<file path="config.mk">
export PLATFORM = ihp-sg13g2
export DESIGN_NAME = ps2_scan_decoder_flat
export DESIGN_NICKNAME = d
export VERILOG_FILES = /design/src/rtl/ps2_scan_decoder_if.sv /design/src/rtl/ps2_scan_decoder.sv /design/src/flat_wrapper.sv
export SDC_FILE = /design/constraint.sdc
export NUM_CORES = 1
export LEC_CHECK = 0
export BUFFER_PORTS_ARGS = -buffer_cell sg13g2_buf_2
export CELL_PAD_IN_SITES_DETAIL_PLACEMENT = 0
export CELL_PAD_IN_SITES_GLOBAL_PLACEMENT = 1
export CORE_UTILIZATION = 30
export DETAILED_ROUTE_END_ITERATION = 12
export HOLD_SLACK_MARGIN = 0.12
export PLACE_DENSITY = 0.53
export SLEW_MARGIN = 20
export SYNTH_ARGS = -nofsm -noshare
export SYNTH_HDL_FRONTEND = slang
export SYNTH_SLANG_ARGS = --single-unit
</file>
<file path="constraint.sdc">
create_clock -name clk -period 1.3 [get_ports clk]
set_input_delay 0.065 -clock clk [delete_from_list [all_inputs] [get_ports clk]]
set_output_delay 0.065 -clock clk [all_outputs]
set_load 0.05 [all_outputs]
</file>
<file path="src/rtl/ps2_scan_decoder_if.sv">
// Bus between the PS/2 byte receiver / event consumer and the scan-code decoder.
interface ps2_scan_decoder_if;
  logic [7:0] codigo_tecla;
  logic       ready;
  logic       ev_pop;
  logic       overflow_clr;
  logic       ev_valid;
  logic [7:0] ev_code;
  logic       ev_ext;
  logic       ev_released;
  logic       key_release;
  logic       prefix_abort;
  logic       overflow;

  modport master (
    output codigo_tecla, ready, ev_pop, overflow_clr,
    input  ev_valid, ev_code, ev_ext, ev_released, key_release, prefix_abort, overflow
  );

  modport slave (
    input  codigo_tecla, ready, ev_pop, overflow_clr,
    output ev_valid, ev_code, ev_ext, ev_released, key_release, prefix_abort, overflow
  );
endinterface

</file>
<file path="src/rtl/ps2_scan_decoder.sv">
// PS/2 Set-2 decoder: E0/F0 prefix resolution, prefix timeout, show-ahead event FIFO.
// Optional typematic-repeat suppression when PS2_TYPEMATIC_FILTER_EN is defined.
module ps2_scan_decoder #(
  parameter int FIFO_DEPTH     = 4,
  parameter int TIMEOUT_CYCLES = 1_000_000
) (
  input logic               clk,
  input logic               reset,
  ps2_scan_decoder_if.slave bus
);
  localparam int TW = $clog2(TIMEOUT_CYCLES);
  localparam int PW = $clog2(FIFO_DEPTH);
  localparam int CW = PW + 1;
  localparam logic [TW-1:0] TLAST = TW'(TIMEOUT_CYCLES - 1);

  typedef enum logic [1:0] {IDLE, GOT_E0, GOT_F0, GOT_E0F0} state_e;

  typedef struct packed {
    logic       ext;
    logic       released;
    logic [7:0] code;
  } event_t;

  state_e        state_q, state_d;
  logic [TW-1:0] timer_q, timer_d;
  logic          emit, emit_ext, emit_rel, abort_d;
  logic          is_hk, is_e0, is_f0;

  assign is_e0 = (bus.codigo_tecla == 8'hE0);
  assign is_f0 = (bus.codigo_tecla == 8'hF0);
  assign is_hk = bus.codigo_tecla inside {8'h00, 8'hAA, 8'hEE, 8'hFA, 8'hFE, 8'hFF};

  // NOTE: every signal driven here gets a default first, so no path leaves it unassigned and no latch is inferred.
  always_comb begin
    state_d  = state_q;
    timer_d  = timer_q;
    emit     = 1'b0;
    emit_ext = 1'b0;
    emit_rel = 1'b0;
    abort_d  = 1'b0;
    if (bus.ready && !is_hk) begin
      timer_d = '0;
      unique case (state_q)
        IDLE: begin
          if (is_e0)      state_d = GOT_E0;
          else if (is_f0) state_d = GOT_F0;
          else            emit    = 1'b1;
        end
        GOT_E0: begin
          if (is_f0) state_d = GOT_E0F0;
          else if (!is_e0) begin
            emit     = 1'b1;
            emit_ext = 1'b1;
            state_d  = IDLE;
          end
        end
        GOT_F0: begin
          if (is_e0) state_d = GOT_E0F0;
          else if (!is_f0) begin
            emit     = 1'b1;
            emit_rel = 1'b1;
            state_d  = IDLE;
          end
        end
        GOT_E0F0: begin
          if (!is_e0 && !is_f0) begin
            emit     = 1'b1;
            emit_ext = 1'b1;
            emit_rel = 1'b1;
            state_d  = IDLE;
          end
        end
        default: state_d = IDLE;
      endcase
    end else if (!bus.ready && state_q != IDLE) begin
      if (timer_q == TLAST) begin
        state_d = IDLE;
        timer_d = '0;
        abort_d = 1'b1;
      end else begin
        timer_d = timer_q + TW'(1);
      end
    end
  end

  // Decoded event is staged one cycle before it reaches the FIFO.
  logic   dec_vld_q, key_release_q, prefix_abort_q;
  event_t dec_ev_q;

  // NOTE: state registers use non-blocking assignments so every flop samples pre-edge values.
  always_ff @(posedge clk or posedge reset) begin
    if (reset) begin
      state_q        <= IDLE;
      timer_q        <= '0;
      dec_vld_q      <= 1'b0;
      dec_ev_q       <= '0;
      key_release_q  <= 1'b0;
      prefix_abort_q <= 1'b0;
    end else begin
      state_q        <= state_d;
      timer_q        <= timer_d;
      dec_vld_q      <= emit;
      dec_ev_q       <= '{ext: emit_ext, released: emit_rel, code: bus.codigo_tecla};
      key_release_q  <= dec_vld_q && dec_ev_q.released;
      prefix_abort_q <= abort_d;
    end
  end

  logic push_req;

`ifdef PS2_TYPEMATIC_FILTER_EN
  logic [8:0] held_q, held_d;
  logic       held_vld_q, held_vld_d;
  logic       suppress;
  logic       same_key;

  assign same_key = held_vld_q && (held_q == {dec_ev_q.ext, dec_ev_q.code});

  always_comb begin
    held_d     = held_q;
    held_vld_d = held_vld_q;
    suppress   = 1'b0;
    if (dec_vld_q && !dec_ev_q.released) begin
      if (same_key) begin
        suppress = 1'b1;
      end else begin
        held_d     = {dec_ev_q.ext, dec_ev_q.code};
        held_vld_d = 1'b1;
      end
    end else if (dec_vld_q && same_key) begin
      held_vld_d = 1'b0;
    end
  end

  always_ff @(posedge clk or posedge reset) begin
    if (reset) begin
      held_q     <= '0;
      held_vld_q <= 1'b0;
    end else begin
      held_q     <= held_d;
      held_vld_q <= held_vld_d;
    end
  end

  assign push_req = dec_vld_q && !suppress;
`else
  assign push_req = dec_vld_q;
`endif

  event_t        mem_q [FIFO_DEPTH];
  logic [PW-1:0] wr_ptr_q, rd_ptr_q;
  logic [CW-1:0] count_q;
  logic          overflow_q;
  logic          ev_valid, full, pop, push;
  event_t        head;

  assign ev_valid = (count_q != '0);
  assign full     = (count_q == CW'(FIFO_DEPTH));
  assign pop      = ev_valid && bus.ev_pop;
  assign push     = push_req && (!full || pop);

  always_ff @(posedge clk or posedge reset) begin
    if (reset) begin
      wr_ptr_q   <= '0;
      rd_ptr_q   <= '0;
      count_q    <= '0;
      overflow_q <= 1'b0;
    end else begin
      if (push) wr_ptr_q <= wr_ptr_q + PW'(1);
      if (pop)  rd_ptr_q <= rd_ptr_q + PW'(1);
      count_q <= count_q + CW'(push) - CW'(pop);
      if (push_req && !push)  overflow_q <= 1'b1;
      else if (bus.overflow_clr) overflow_q <= 1'b0;
    end
  end

  // NOTE: the storage array has no reset; count_q alone defines which entries are live.
  always_ff @(posedge clk) begin
    if (push) mem_q[wr_ptr_q] <= dec_ev_q;
  end

  assign head             = ev_valid ? mem_q[rd_ptr_q] : '0;
  assign bus.ev_valid     = ev_valid;
  assign bus.ev_code      = head.code;
  assign bus.ev_ext       = head.ext;
  assign bus.ev_released  = head.released;
  assign bus.key_release  = key_release_q;
  assign bus.prefix_abort = prefix_abort_q;
  assign bus.overflow     = overflow_q;
endmodule

</file>
<file path="src/flat_wrapper.sv">
// flat-port wrapper written by rule: the top's interface ports become plain ports
module ps2_scan_decoder_flat 
#(
  parameter int FIFO_DEPTH     = 4,
  parameter int TIMEOUT_CYCLES = 1_000_000
)
  (clk, reset, bus_codigo_tecla, bus_ready, bus_ev_pop, bus_overflow_clr, bus_ev_valid, bus_ev_code, bus_ev_ext, bus_ev_released, bus_key_release, bus_prefix_abort, bus_overflow);
  ps2_scan_decoder_if bus_i ();
  input logic clk;
  input logic reset;
  input wire logic [$bits(bus_i.codigo_tecla)-1:0] bus_codigo_tecla;
  input wire logic [$bits(bus_i.ready)-1:0] bus_ready;
  input wire logic [$bits(bus_i.ev_pop)-1:0] bus_ev_pop;
  input wire logic [$bits(bus_i.overflow_clr)-1:0] bus_overflow_clr;
  output wire logic [$bits(bus_i.ev_valid)-1:0] bus_ev_valid;
  output wire logic [$bits(bus_i.ev_code)-1:0] bus_ev_code;
  output wire logic [$bits(bus_i.ev_ext)-1:0] bus_ev_ext;
  output wire logic [$bits(bus_i.ev_released)-1:0] bus_ev_released;
  output wire logic [$bits(bus_i.key_release)-1:0] bus_key_release;
  output wire logic [$bits(bus_i.prefix_abort)-1:0] bus_prefix_abort;
  output wire logic [$bits(bus_i.overflow)-1:0] bus_overflow;
  assign bus_i.codigo_tecla = bus_codigo_tecla;
  assign bus_i.ready = bus_ready;
  assign bus_i.ev_pop = bus_ev_pop;
  assign bus_i.overflow_clr = bus_overflow_clr;
  assign bus_ev_valid = bus_i.ev_valid;
  assign bus_ev_code = bus_i.ev_code;
  assign bus_ev_ext = bus_i.ev_ext;
  assign bus_ev_released = bus_i.ev_released;
  assign bus_key_release = bus_i.key_release;
  assign bus_prefix_abort = bus_i.prefix_abort;
  assign bus_overflow = bus_i.overflow;
  ps2_scan_decoder #(.FIFO_DEPTH(FIFO_DEPTH), .TIMEOUT_CYCLES(TIMEOUT_CYCLES)) u_core (.clk(clk), .reset(reset), .bus(bus_i));
endmodule
</file>
==> results of run 1 <==
how the worst max path moves through the flow:
stage                       start                  to  cells after the start
2_1_floorplan   u_core.timer_q[3]  u_core.timer_q[14]                      5
3_3_place_gp    u_core.timer_q[4]  u_core.timer_q[12]                      7
3_5_place_dp    u_core.timer_q[4]  u_core.timer_q[13]                      7
4_1_cts        u_core.rd_ptr_q[0]      bus_ev_code[7]                      4
5_1_grt        u_core.rd_ptr_q[0]      bus_ev_code[4]                      4
6_report        u_core.count_q[1]      bus_ev_code[4]                      5
power by group through the flow:
| stage | sequential, mW | combinational, mW | clock, mW |
|---|---|---|---|
| after detailed placement | 4.60 | 2.21 | 0 |
| after floorplan | 4.50 | 1.68 | 0 |
| after global placement | 4.59 | 2.21 | 0 |
| final | 4.56 | 2.26 | 2.72 |
| after CTS | 4.57 | 2.30 | 2.78 |
| after global routing | 4.62 | 2.45 | 2.90 |
repair_timing:
action                                  in CTS  in global routing
resized for setup                            3                  5
endpoints found under the setup margin       7                 14
setup buffers                                2                  2
cloned                                       0                  0
endpoints found under the hold margin       19                  0
hold buffers                                11                  0
pin swaps                                    1                  1
sequential cells by signal, summed over array words and instances, names as in the netlist, 2 cells and up:
name             cells
u_core.wr_ptr_q      2
u_core.state_q       2
u_core.rd_ptr_q      2
u_core.dec_ev_q     10
u_core.mem_q        40
u_core.timer_q      20
u_core.count_q       3
through the flow:
stage,util,cell area [sq um],power (mW),instances
after floorplan,-,7320,6.18,361
after global placement,0.340,7860,6.80,421
after detailed placement,0.340,7860,6.82,421
after CTS,0.385,8890,9.65,464
after global routing,0.387,8930,9.97,466
final,0.387,8930,9.54,466
worst max-delay path, delay by kind of cell (launching register included):
| family | cells | cell delay [ns] |
|---|---|---|
| buf+inv | 3 | 0.37 |
| simple gates | 2 | 0.31 |
| flops | 1 | 0.17 |
cell usage in the layout, fill, tap and decap left out, types with 2 or more instances in the layout:
cell type / count
nor2_1: 18
buf_4: 4
tiehi: 40
or2_1: 4
dlygate4sd3_1: 11
mux4_1: 10
buf_2: 30
dfrbpq_1: 82
nor3_1: 10
and3_1: 5
nand3b_1: 2
or3_1: 3
buf_8: 5
a21oi_1: 4
nor2b_1: 3
mux2_1: 41
buf_1: 37
nand2b_1: 9
and2_1: 15
xnor2_1: 9
xor2_1: 11
nand3_1: 6
nor4_1: 12
buf_16: 16
a221oi_1: 8
nand2_1: 18
o21ai_1: 8
nand4_1: 8
inv_1: 27
and4_1: 4
layer usage:
layer   GRT usage  wire (um)  vias to the layer above
Metal1          -          -                     1471
Metal2      0.129       7140                     1172
Metal3     0.0765       5040                       14
Metal4          0        109                        0
Metal5          0          0                        -
area by class of cell:
cell class | count | area, sq um | area share
clock inverters | 13 | 70.8 | 0.00792
clock buffers | 17 | 749 | 0.0839
flip-flops and latches | 83 | 4070 | 0.455
inverters | 14 | 76.2 | 0.00853
tie cells | 40 | 290 | 0.0325
repair buffers | 86 | 873 | 0.0977
multi-input cells | 213 | 2810 | 0.314
cells by family (layout without fill, tap and decap cells):
kind of cell              after synthesis  count (layout)  share of synthesized area
AOI/OAI and AO/OA                      22              22                     0.0353
DFF                                    83              83                      0.577
other                                   1              40                    0.00103
xor gates and xnor gates               20              20                     0.0412
muxes                                  51              51                      0.160
buffers and inverters                  25             130                     0.0232
and+or+nand+nor                       120             120                      0.162
==> results.yml, run 1 <==
run_status:
  outcome: "finished, violations left"
  violations: "max-fanout violations"
hold_path:
  hp-class: "input pin to asynchronous set/reset pin"
clock_tree:
  cts.sinks: 83
  cts.clk_slew.worst_paths_ns: 0.03
  cts_tree: "built"
  clk_latency_ns: 0.30
  htreeDepth: 4
  cts_root_buf: "buf_8"
  clockBufferDepth: 2
  cts_buffers: 17
logic_synthesis:
  yosys.area.top_type: "dfrbpq_1"
  synth_most_common_cell: "dfrbpq_1"
  seq_area_frac_synth: 0.577
  synthCells: 322
  ys_ff_latch: 83
  syn_avg_cell_area_sq_um: 21.9
  yosys_warnings: 1
  syn_area_sq_um: 7040
  synth_top_area_frac: 0.577
  synth.area.top_cells: "dfrbpq_1 (58%), mux2_1 (11%), mux4_1 (5.4%)"
  synth-main-ff-cell: "dfrbpq_1"
  ys_types: 30
  yosys-top-cells-count: "dfrbpq_1 (83), mux2_1 (41), nand2_1 (18), nor2_1 (18), and2_1 (15)"
detailed_routing:
  drc_errors: 0
  wl_per_cell_um: 26.4
  firstDrtPassIters: 4
  antenna_left: 0
  drtIter0Drc: 146
  viasPerCell: 5.70
  wirelength_um: 12300
  vias: 2657
place:
  dpl.hpwl_um: 9130
  numPortBuffers: 26
  place_congestion: 0.450
  pre_cts_ws_ns: 0.0542
cells_and_area:
  fin_nets: 468
  antennaDiodeCount: 0
  n_fill_cell: 1408
  drive_above_1_share: 0.127
  syn2layout_area_growth_pct: 26.9
timing:
  fin_ws_ns: 0.0863
  hold_violations: 0
  fin_crit_ns: 1.21
  drv_fanout: 1
  post-route-period-util: 0.934
  relSlewSlack: 0.887
  fmax_ghz: 0.824
  setup_viol: 0
  final_max_slew_viol_count: 0
  fin_skew_ns: 0.0113
  worst_pin_slew_ns: 0.283
  finalHoldWorstSlack_ns: 0.118
  rsz0062_at_grt: "no"
  fin_tns_setup_ns: 0
worst_setup_path:
  end_kind: "output port"
  worstReg2RegEnd: "u_core.timer_q[12]"
  crit_arrival_ns: 1.15
  worstSetupStartpointType: "register"
  r2r_cells: 8
  crit_chain: "buf_1 -> or3_2 -> buf_4 -> and2_1 -> buf_2"
  slowest_stage: "or3_2"
  r2r-start: "u_core.timer_q[4]"
  ff2ff_setup_slack_ns: 0.09
  crit_path_max_incr_delay_ns: 0.23
  crit_fanout: 8
  required_ns: 1.24
  critical_path_class: "register to output port"
die:
  core-area_sq_um: 23100
  die-area_sq_um: 35400
  die_h_um: 188
  start_util: 0.305
  dieWidth_um: 188
  row_count: 40
  taps: 0
  io_pins: 27
run:
  maxCapViolations: 0
global_route:
  grt_use_total: 0.0499
  grt_pass1_vias: 2945
  antenna_found_initial: 0
  grt_pass1_wl_um: 19500
  grt_overflow: 0
  grt_max_degree: 17
pwr:
  vdd_ir_drop_max_uv: 19300
  p_per_area_nw_per_um2: 1070
  p_comb_frac: 0.237
  p_clk_frac: 0.285
  p_sw_mw: 2.16
  power.leakage_nw: 941
  intPower_mw: 7.38
  switching_share: 0.227
  pwr-share-seq: 0.478
(Power assumes the default switching activity.)
==> inputs of run 2 (changes only) <==
--- a/config.mk
+++ b/config.mk
@@ -8,10 +8,11 @@
 export BUFFER_PORTS_ARGS = -buffer_cell sg13g2_buf_2
 export CELL_PAD_IN_SITES_DETAIL_PLACEMENT = 0
 export CELL_PAD_IN_SITES_GLOBAL_PLACEMENT = 1
-export CORE_UTILIZATION = 30
+export CORE_MARGIN = 22
+export CORE_UTILIZATION = 45
 export DETAILED_ROUTE_END_ITERATION = 12
 export HOLD_SLACK_MARGIN = 0.12
-export PLACE_DENSITY = 0.53
+export PLACE_DENSITY = 0.75
 export SLEW_MARGIN = 20
 export SYNTH_ARGS = -nofsm -noshare
 export SYNTH_HDL_FRONTEND = slang
==> results.yml, run 2 (synthesized netlist as in run 1, its figures left out) <==
run_status:
  outcome: "finished, violations left"
  violations: "max-fanout violations"
cells_and_area:
  layout_commonest_cell: "dfrbpq_1"
  n_fill_cell: 792
  fin_nets: 471
  reg_top3: "u_core.mem_q: 40 flops, u_core.timer_q: 20 flops, u_core.dec_ev_q: 10 flops"
  multi_input_comb_area_sq_um: 2830
  largest_register_ffs: 40
  final_util: 0.574
  most-common-layout-cells: "dfrbpq_1 (79), mux2_1 (41), tiehi (40)"
  regMostFlops: "u_core.mem_q"
  syn2layout_area_growth_pct: 23.0
  drive_above_1_share: 0.151
  antennaDiodeCount: 0
  seq_area_sq_um: 4070
clock_tree:
  cts.sinks: 83
  clockBufferDepth: 2
  cts.clk_slew.worst_paths_ns: 0.03
  cts_tree: "built"
  cts_buffers: 17
  clk_latency_ns: 0.33
  htreeDepth: 4
  cts_root_buf: "buf_4"
detailed_routing:
  antenna_left: 0
  drc_errors: 0
  wl_per_cell_um: 24.4
  vias: 2717
  viasPerCell: 5.79
  drtIter0Drc: 101
  firstDrtPassIters: 4
  wirelength_um: 11500
timing:
  rsz0062_at_grt: "yes"
  fin_crit_ns: 1.25
  final_max_slew_viol_count: 0
  fin_skew_ns: 0.00277
  fmax_ghz: 0.801
  drv_fanout: 1
  relSlewSlack: 0.891
  finalHoldWorstSlack_ns: 0.225
  hold_violations: 0
  post-route-period-util: 0.961
  worst_pin_slew_ns: 0.273
  setup_viol: 0
global_route:
  grt_pass1_wl_um: 18400
  grt_use_total: 0.0564
  antenna_found_initial: 0
  grt_pass1_vias: 2932
  grt_overflow: 0
  grt_max_degree: 17
place:
  place_congestion: 0.478
  dpl.hpwl_um: 8410
  numPortBuffers: 26
die:
  row_count: 32
  dieWidth_um: 169
  core-area_sq_um: 15100
  start_util: 0.466
  taps: 0
  die_h_um: 169
  io_pins: 27
  die-area_sq_um: 28600
pwr:
  p_clk_frac: 0.191
  pwr-share-seq: 0.538
  p_per_area_nw_per_um2: 976
  power.leakage_nw: 451
  switching_share: 0.232
  p_sw_mw: 1.96
  vdd_ir_drop_max_uv: 13700
  p_comb_frac: 0.271
  intPower_mw: 6.49
hold_path:
  holdPathStages: 2
  hold_start: "bus_codigo_tecla[1]"
  holdPathEnd: "u_core.dec_ev_q[1]"
  hp-class: "input pin to register"
worst_setup_path:
  end_kind: "register"
  r2r_cells: 7
  critical_path_class: "register to register"
  worstSetupStartpointType: "register"
  crit_fanout: 7
  required_ns: 1.51
  crit_arrival_ns: 1.46
  r2r-start: "u_core.timer_q[5]"
  ff2ff_setup_slack_ns: 0.05
  worstReg2RegEnd: "u_core.timer_q[14]"
run:
  maxCapViolations: 0
-- run 2: cell types whose count changed in the layout (fill, tap and decap cells not counted) --
cell / change
dfrbpq_1: -3
buf_8: +12
nor4_1: -1
nor4_2: +1
dfrbpq_2: +3
buf_16: -16
nor3_1: -2
dlygate4sd3_1: +2
buf_1: -5
nor3_2: +2
buf_4: +10
-- run 2: critical path, cell delays in order, from the launching register on --
cell and delay [ns]:
dfrbpq_2 0.19, nand4_1 0.18, buf_2 0.14, nor4_2 0.12
buf_4 0.15, nand4_1 0.13, xor2_1 0.13, nor3_2 0.09
-- run 2: worst max-delay path by stage --
stage                      startpoint                  to  slack, ns  depth (start not counted)
finish              u_core.timer_q[5]  u_core.timer_q[14]       0.05                          7
global route        u_core.timer_q[5]  u_core.timer_q[14]      -0.03                          7
detailed placement  u_core.timer_q[3]  u_core.timer_q[19]      -0.03                          6
global placement    u_core.timer_q[3]  u_core.timer_q[17]       0.07                          6
floorplan           u_core.timer_q[3]  u_core.timer_q[14]       0.08                          5
CTS                 u_core.count_q[1]      bus_ev_code[4]       0.01                          5
-- run 2: final cells by class --
type / count / share of cell area
repair buffers: 89 / 0.107
clock inverters: 13 / 0.00817
flip-flops and latches: 83 / 0.470
multi-input cells: 213 / 0.327
tie cells: 40 / 0.0335
inverters: 14 / 0.00880
clock buffers: 17 / 0.0452
-- run 2: timing repair --
| action | in CTS | in global routing |
|---|---|---|
| setup buffers | 2 | 7 |
| endpoints found under the hold margin | 29 | 0 |
| endpoints found under the setup margin | 11 | 18 |
| resized for setup | 2 | 21 |
| pin swaps | 2 | 7 |
| cloned | 0 | 0 |
| hold buffers | 13 | 0 |
-- run 2: routing by layer --
| metal | track usage | up-vias | routed length, um |
|---|---|---|---|
| Metal2 | 0.143 | 1220 | 6500 |
| Metal5 | 0 | - | 0 |
| Metal1 | - | 1476 | - |
| Metal4 | 0 | 0 | 102 |
| Metal3 | 0.0884 | 21 | 4860 |
-- run 2: stage by stage --
step                      TNS, ns  setup slack [ns]  power, mW  cells  instance area [sq um]
after floorplan                 0            0.0825       6.18    361                   7320
after global placement          0            0.0681       6.73    417                   7830
after detailed placement  -0.0513           -0.0258       6.77    417                   7830
after CTS                       0            0.0142       8.45    462                   8520
after global routing      -0.0669           -0.0274       8.81    469                   8660
final                           0            0.0510       8.46    469                   8660
-- run 2: power by group through the flow --
stage                     sequential (mW)  clock, mW  combinational, mW
final                                4.55       1.62               2.29
after global routing                 4.60       1.76               2.46
after global placement               4.58          0               2.16
after detailed placement             4.58          0               2.19
after floorplan                      4.50          0               1.68
after CTS                            4.56       1.66               2.24
==> inputs of run 3 (changes only) <==
--- a/config.mk
+++ b/config.mk
@@ -5,11 +5,12 @@
 export SDC_FILE = /design/constraint.sdc
 export NUM_CORES = 1
 export LEC_CHECK = 0
-export BUFFER_PORTS_ARGS = -buffer_cell sg13g2_buf_2
+export ABC_AREA = 1
+export BUFFER_PORTS_ARGS = -buffer_cell sg13g2_buf_1
 export CELL_PAD_IN_SITES_DETAIL_PLACEMENT = 0
 export CELL_PAD_IN_SITES_GLOBAL_PLACEMENT = 1
 export CORE_MARGIN = 22
-export CORE_UTILIZATION = 45
+export CORE_UTILIZATION = 43
 export DETAILED_ROUTE_END_ITERATION = 12
 export HOLD_SLACK_MARGIN = 0.12
 export PLACE_DENSITY = 0.75
==> results.yml, run 3 <==
hold_path:
  hold_start: "bus_codigo_tecla[2]"
  holdPathStages: 2
  hp-class: "input pin to register"
  holdPathEnd: "u_core.dec_ev_q[2]"
global_route:
  grt_use_total: 0.0580
  grt_overflow: 0
  grt_max_degree: 17
  grt_pass1_vias: 3285
  grt_pass1_wl_um: 20000
  antenna_found_initial: 0
timing:
  fin_ws_ns: 0.117
  post-route-period-util: 0.910
  hold_violations: 0
  worst_pin_slew_ns: 0.236
  fmax_ghz: 0.845
  drv_fanout: 1
  fin_crit_ns: 1.18
  fin_skew_ns: 0.00377
  relSlewSlack: 0.906
  fin_tns_setup_ns: 0
  setup_viol: 0
  rsz0062_at_grt: "no"
  final_max_slew_viol_count: 0
logic_synthesis:
  syn_avg_cell_area_sq_um: 15.6
  synthMuxAreaShare: 0
  synth_most_common_cell: "dfrbpq_1"
  yosys-top-cells-count: "dfrbpq_1 (83), nand2_1 (68), inv_1 (65), o21ai_1 (60), a21oi_1 (31)"
  yosys.area_share.simple: 0.223
  synth.area.top_cells: "dfrbpq_1 (56%), o21ai_1 (7.6%), nand2_1 (6.9%)"
  syn_area_sq_um: 7200
  synth_top_area_frac: 0.564
  synth_compound_area_frac: 0.124
  synth-main-ff-cell: "dfrbpq_1"
  yosys.area.top_type: "dfrbpq_1"
  synth_xor_area_frac: 0.0202
  ys_ff_latch: 83
  yosys_warnings: 1
  synth_comb_area_leader: "simple AND/OR/NAND/NOR gates"
  seq_area_frac_synth: 0.564
  ys_types: 27
  synthCells: 461
die:
  io_pins: 27
  start_util: 0.434
  dieWidth_um: 173
  core-area_sq_um: 16600
  die-area_sq_um: 30100
  taps: 0
  die_h_um: 173
  row_count: 34
detailed_routing:
  drtIter0Drc: 175
  wirelength_um: 12200
  viasPerCell: 5.38
  routed-wl-metal4_um: 89
  dr_wl_metal3_um: 4910
  drc_errors: 0
  firstDrtPassIters: 4
  wl_per_cell_um: 20.2
  metal2Wirelength_um: 7160
  vias: 3238
  antenna_left: 0
place:
  pre_cts_ws_ns: 0.0822
  dpl.hpwl_um: 9180
  place_congestion: 0.478
  numPortBuffers: 26
clock_tree:
  cts_buffers: 17
  clockBufferDepth: 2
  cts_tree: "built"
  clk_latency_ns: 0.34
  cts.sinks: 83
  htreeDepth: 4
  cts_root_buf: "buf_4"
  cts.clk_slew.worst_paths_ns: 0.04
pwr:
  finalPower_mw: 9.19
  vdd_ir_drop_max_uv: 27400
  power.leakage_nw: 527
  p_per_area_nw_per_um2: 1040
worst_setup_path:
  ff2ff_setup_slack_ns: 0.12
  end_kind: "register"
  r2r_cells: 9
  required_ns: 1.51
  r2r-start: "u_core.timer_q[4]"
  worstReg2RegEnd: "u_core.timer_q[9]"
  crit_path_max_incr_delay_ns: 0.20
  critical_path_class: "register to register"
  crit_chain: "nand2_2 -> nor3_2 -> buf_1 -> buf_1 -> nand3_1 -> nor2_1 -> xnor2_1 -> nand3_1 -> o21ai_1"
  crit_fanout: 3
  crit_arrival_ns: 1.39
  worstSetupStartpointType: "register"
  slowest_stage: "dfrbpq_1"
cells_and_area:
  most-common-layout-cells: "dfrbpq_1 (80), inv_1 (75), nand2_1 (67)"
  drive_above_1_share: 0.118
  antennaDiodeCount: 0
  reg_top3: "u_core.mem_q: 40 flops, u_core.timer_q: 20 flops, u_core.dec_ev_q: 10 flops"
  seq_area_sq_um: 4070
  n_fill_cell: 954
  layout_commonest_cell: "dfrbpq_1"
  multi_input_comb_area_sq_um: 2700
  fin_nets: 604
  largest_register_ffs: 40
  regMostFlops: "u_core.mem_q"
  syn2layout_area_growth_pct: 23.1
run:
  maxCapViolations: 0
run_status:
  outcome: "finished, violations left"
  violations: "max-fanout violations"
==> run 3: changes by cell type in the layout (fill, tap and decap cells not counted), sizes merged, moves of 11 or more <==
cell | before | now
a21oi | 4 | 32
and2 | 15 | 0
inv | 27 | 78
mux2 | 41 | 0
nand2 | 18 | 75
nand2b | 9 | 25
nand3 | 6 | 28
nor2 | 18 | 29
o21ai | 8 | 60
==> run 3: power breakdown <==
part	internal, mW	switching (mW)
registers	4.39	0.240
logic	1.29	1.62
clock network	0.959	0.691
total	6.64	2.55
==> run 3: worst max path at each step <==
stage | cells after the start | endpoint | slack [ns] | start
2_1_floorplan | 7 | u_core.count_q[2] | 0.009 | u_core.count_q[1]
3_3_place_gp | 7 | u_core.timer_q[13] | 0.11 | u_core.state_q[1]
3_5_place_dp | 8 | u_core.timer_q[18] | 0.08 | u_core.timer_q[0]
4_1_cts | 6 | bus_ev_code[3] | 0.004 | u_core.rd_ptr_q[0]
5_1_grt | 9 | u_core.timer_q[19] | 0.003 | u_core.timer_q[4]
6_report | 9 | u_core.timer_q[9] | 0.12 | u_core.timer_q[4]
==> run 3: final cells by class <==
type                    instances  share of cell area
flip-flops and latches         83               0.459
inverters                      65              0.0409
clock buffers                  17              0.0442
multi-input cells             296               0.304
clock inverters                13             0.00798
repair buffers                 88               0.111
tie cells                      40              0.0327
==> run 3: critical path: cells and delay by family (launching register included) <==
family,cells,cell delay (ns)
flip-flops,1,0.20
AND/OR/NAND/NOR,5,0.49
XOR/XNOR,1,0.12
AO/OA/AOI/OAI,1,0.06
buffers and inverters,2,0.18
==> run 3: kinds of logic (layout without fill, tap and decap cells) <==
logic type | Yosys count | count (layout)
other | 1 | 40
xor gates and xnor gates | 10 | 10
buffers and inverters | 81 | 183
AOI/OAI and AO/OA | 96 | 96
DFF | 83 | 83
and+or+nand+nor | 190 | 190
==> run 3: routing by layer <==
layer   part of all wire  global-route usage
Metal2              0.59               0.159
Metal3              0.40              0.0823
Metal4            0.0073                   0
Metal5                 0                   0
==> run 3: metrics by stage <==
step                cell area [sq um]   util  std cells  hold slack, ns
floorplan                        7500      -        500          0.0972
finish                           8870  0.535        602           0.211
global route                     8870  0.535        602           0.188
global placement                 8030  0.484        548           0.177
CTS                              8700  0.524        591           0.189
detailed placement               8030  0.484        548           0.176
==> run 3: what timing repair did <==
action	4_1_cts	5_1_grt
resized for setup	5	21
endpoints found under the hold margin	22	0
hold buffers	12	0
setup buffers	1	11
pin swaps	1	9
endpoints found under the setup margin	10	19
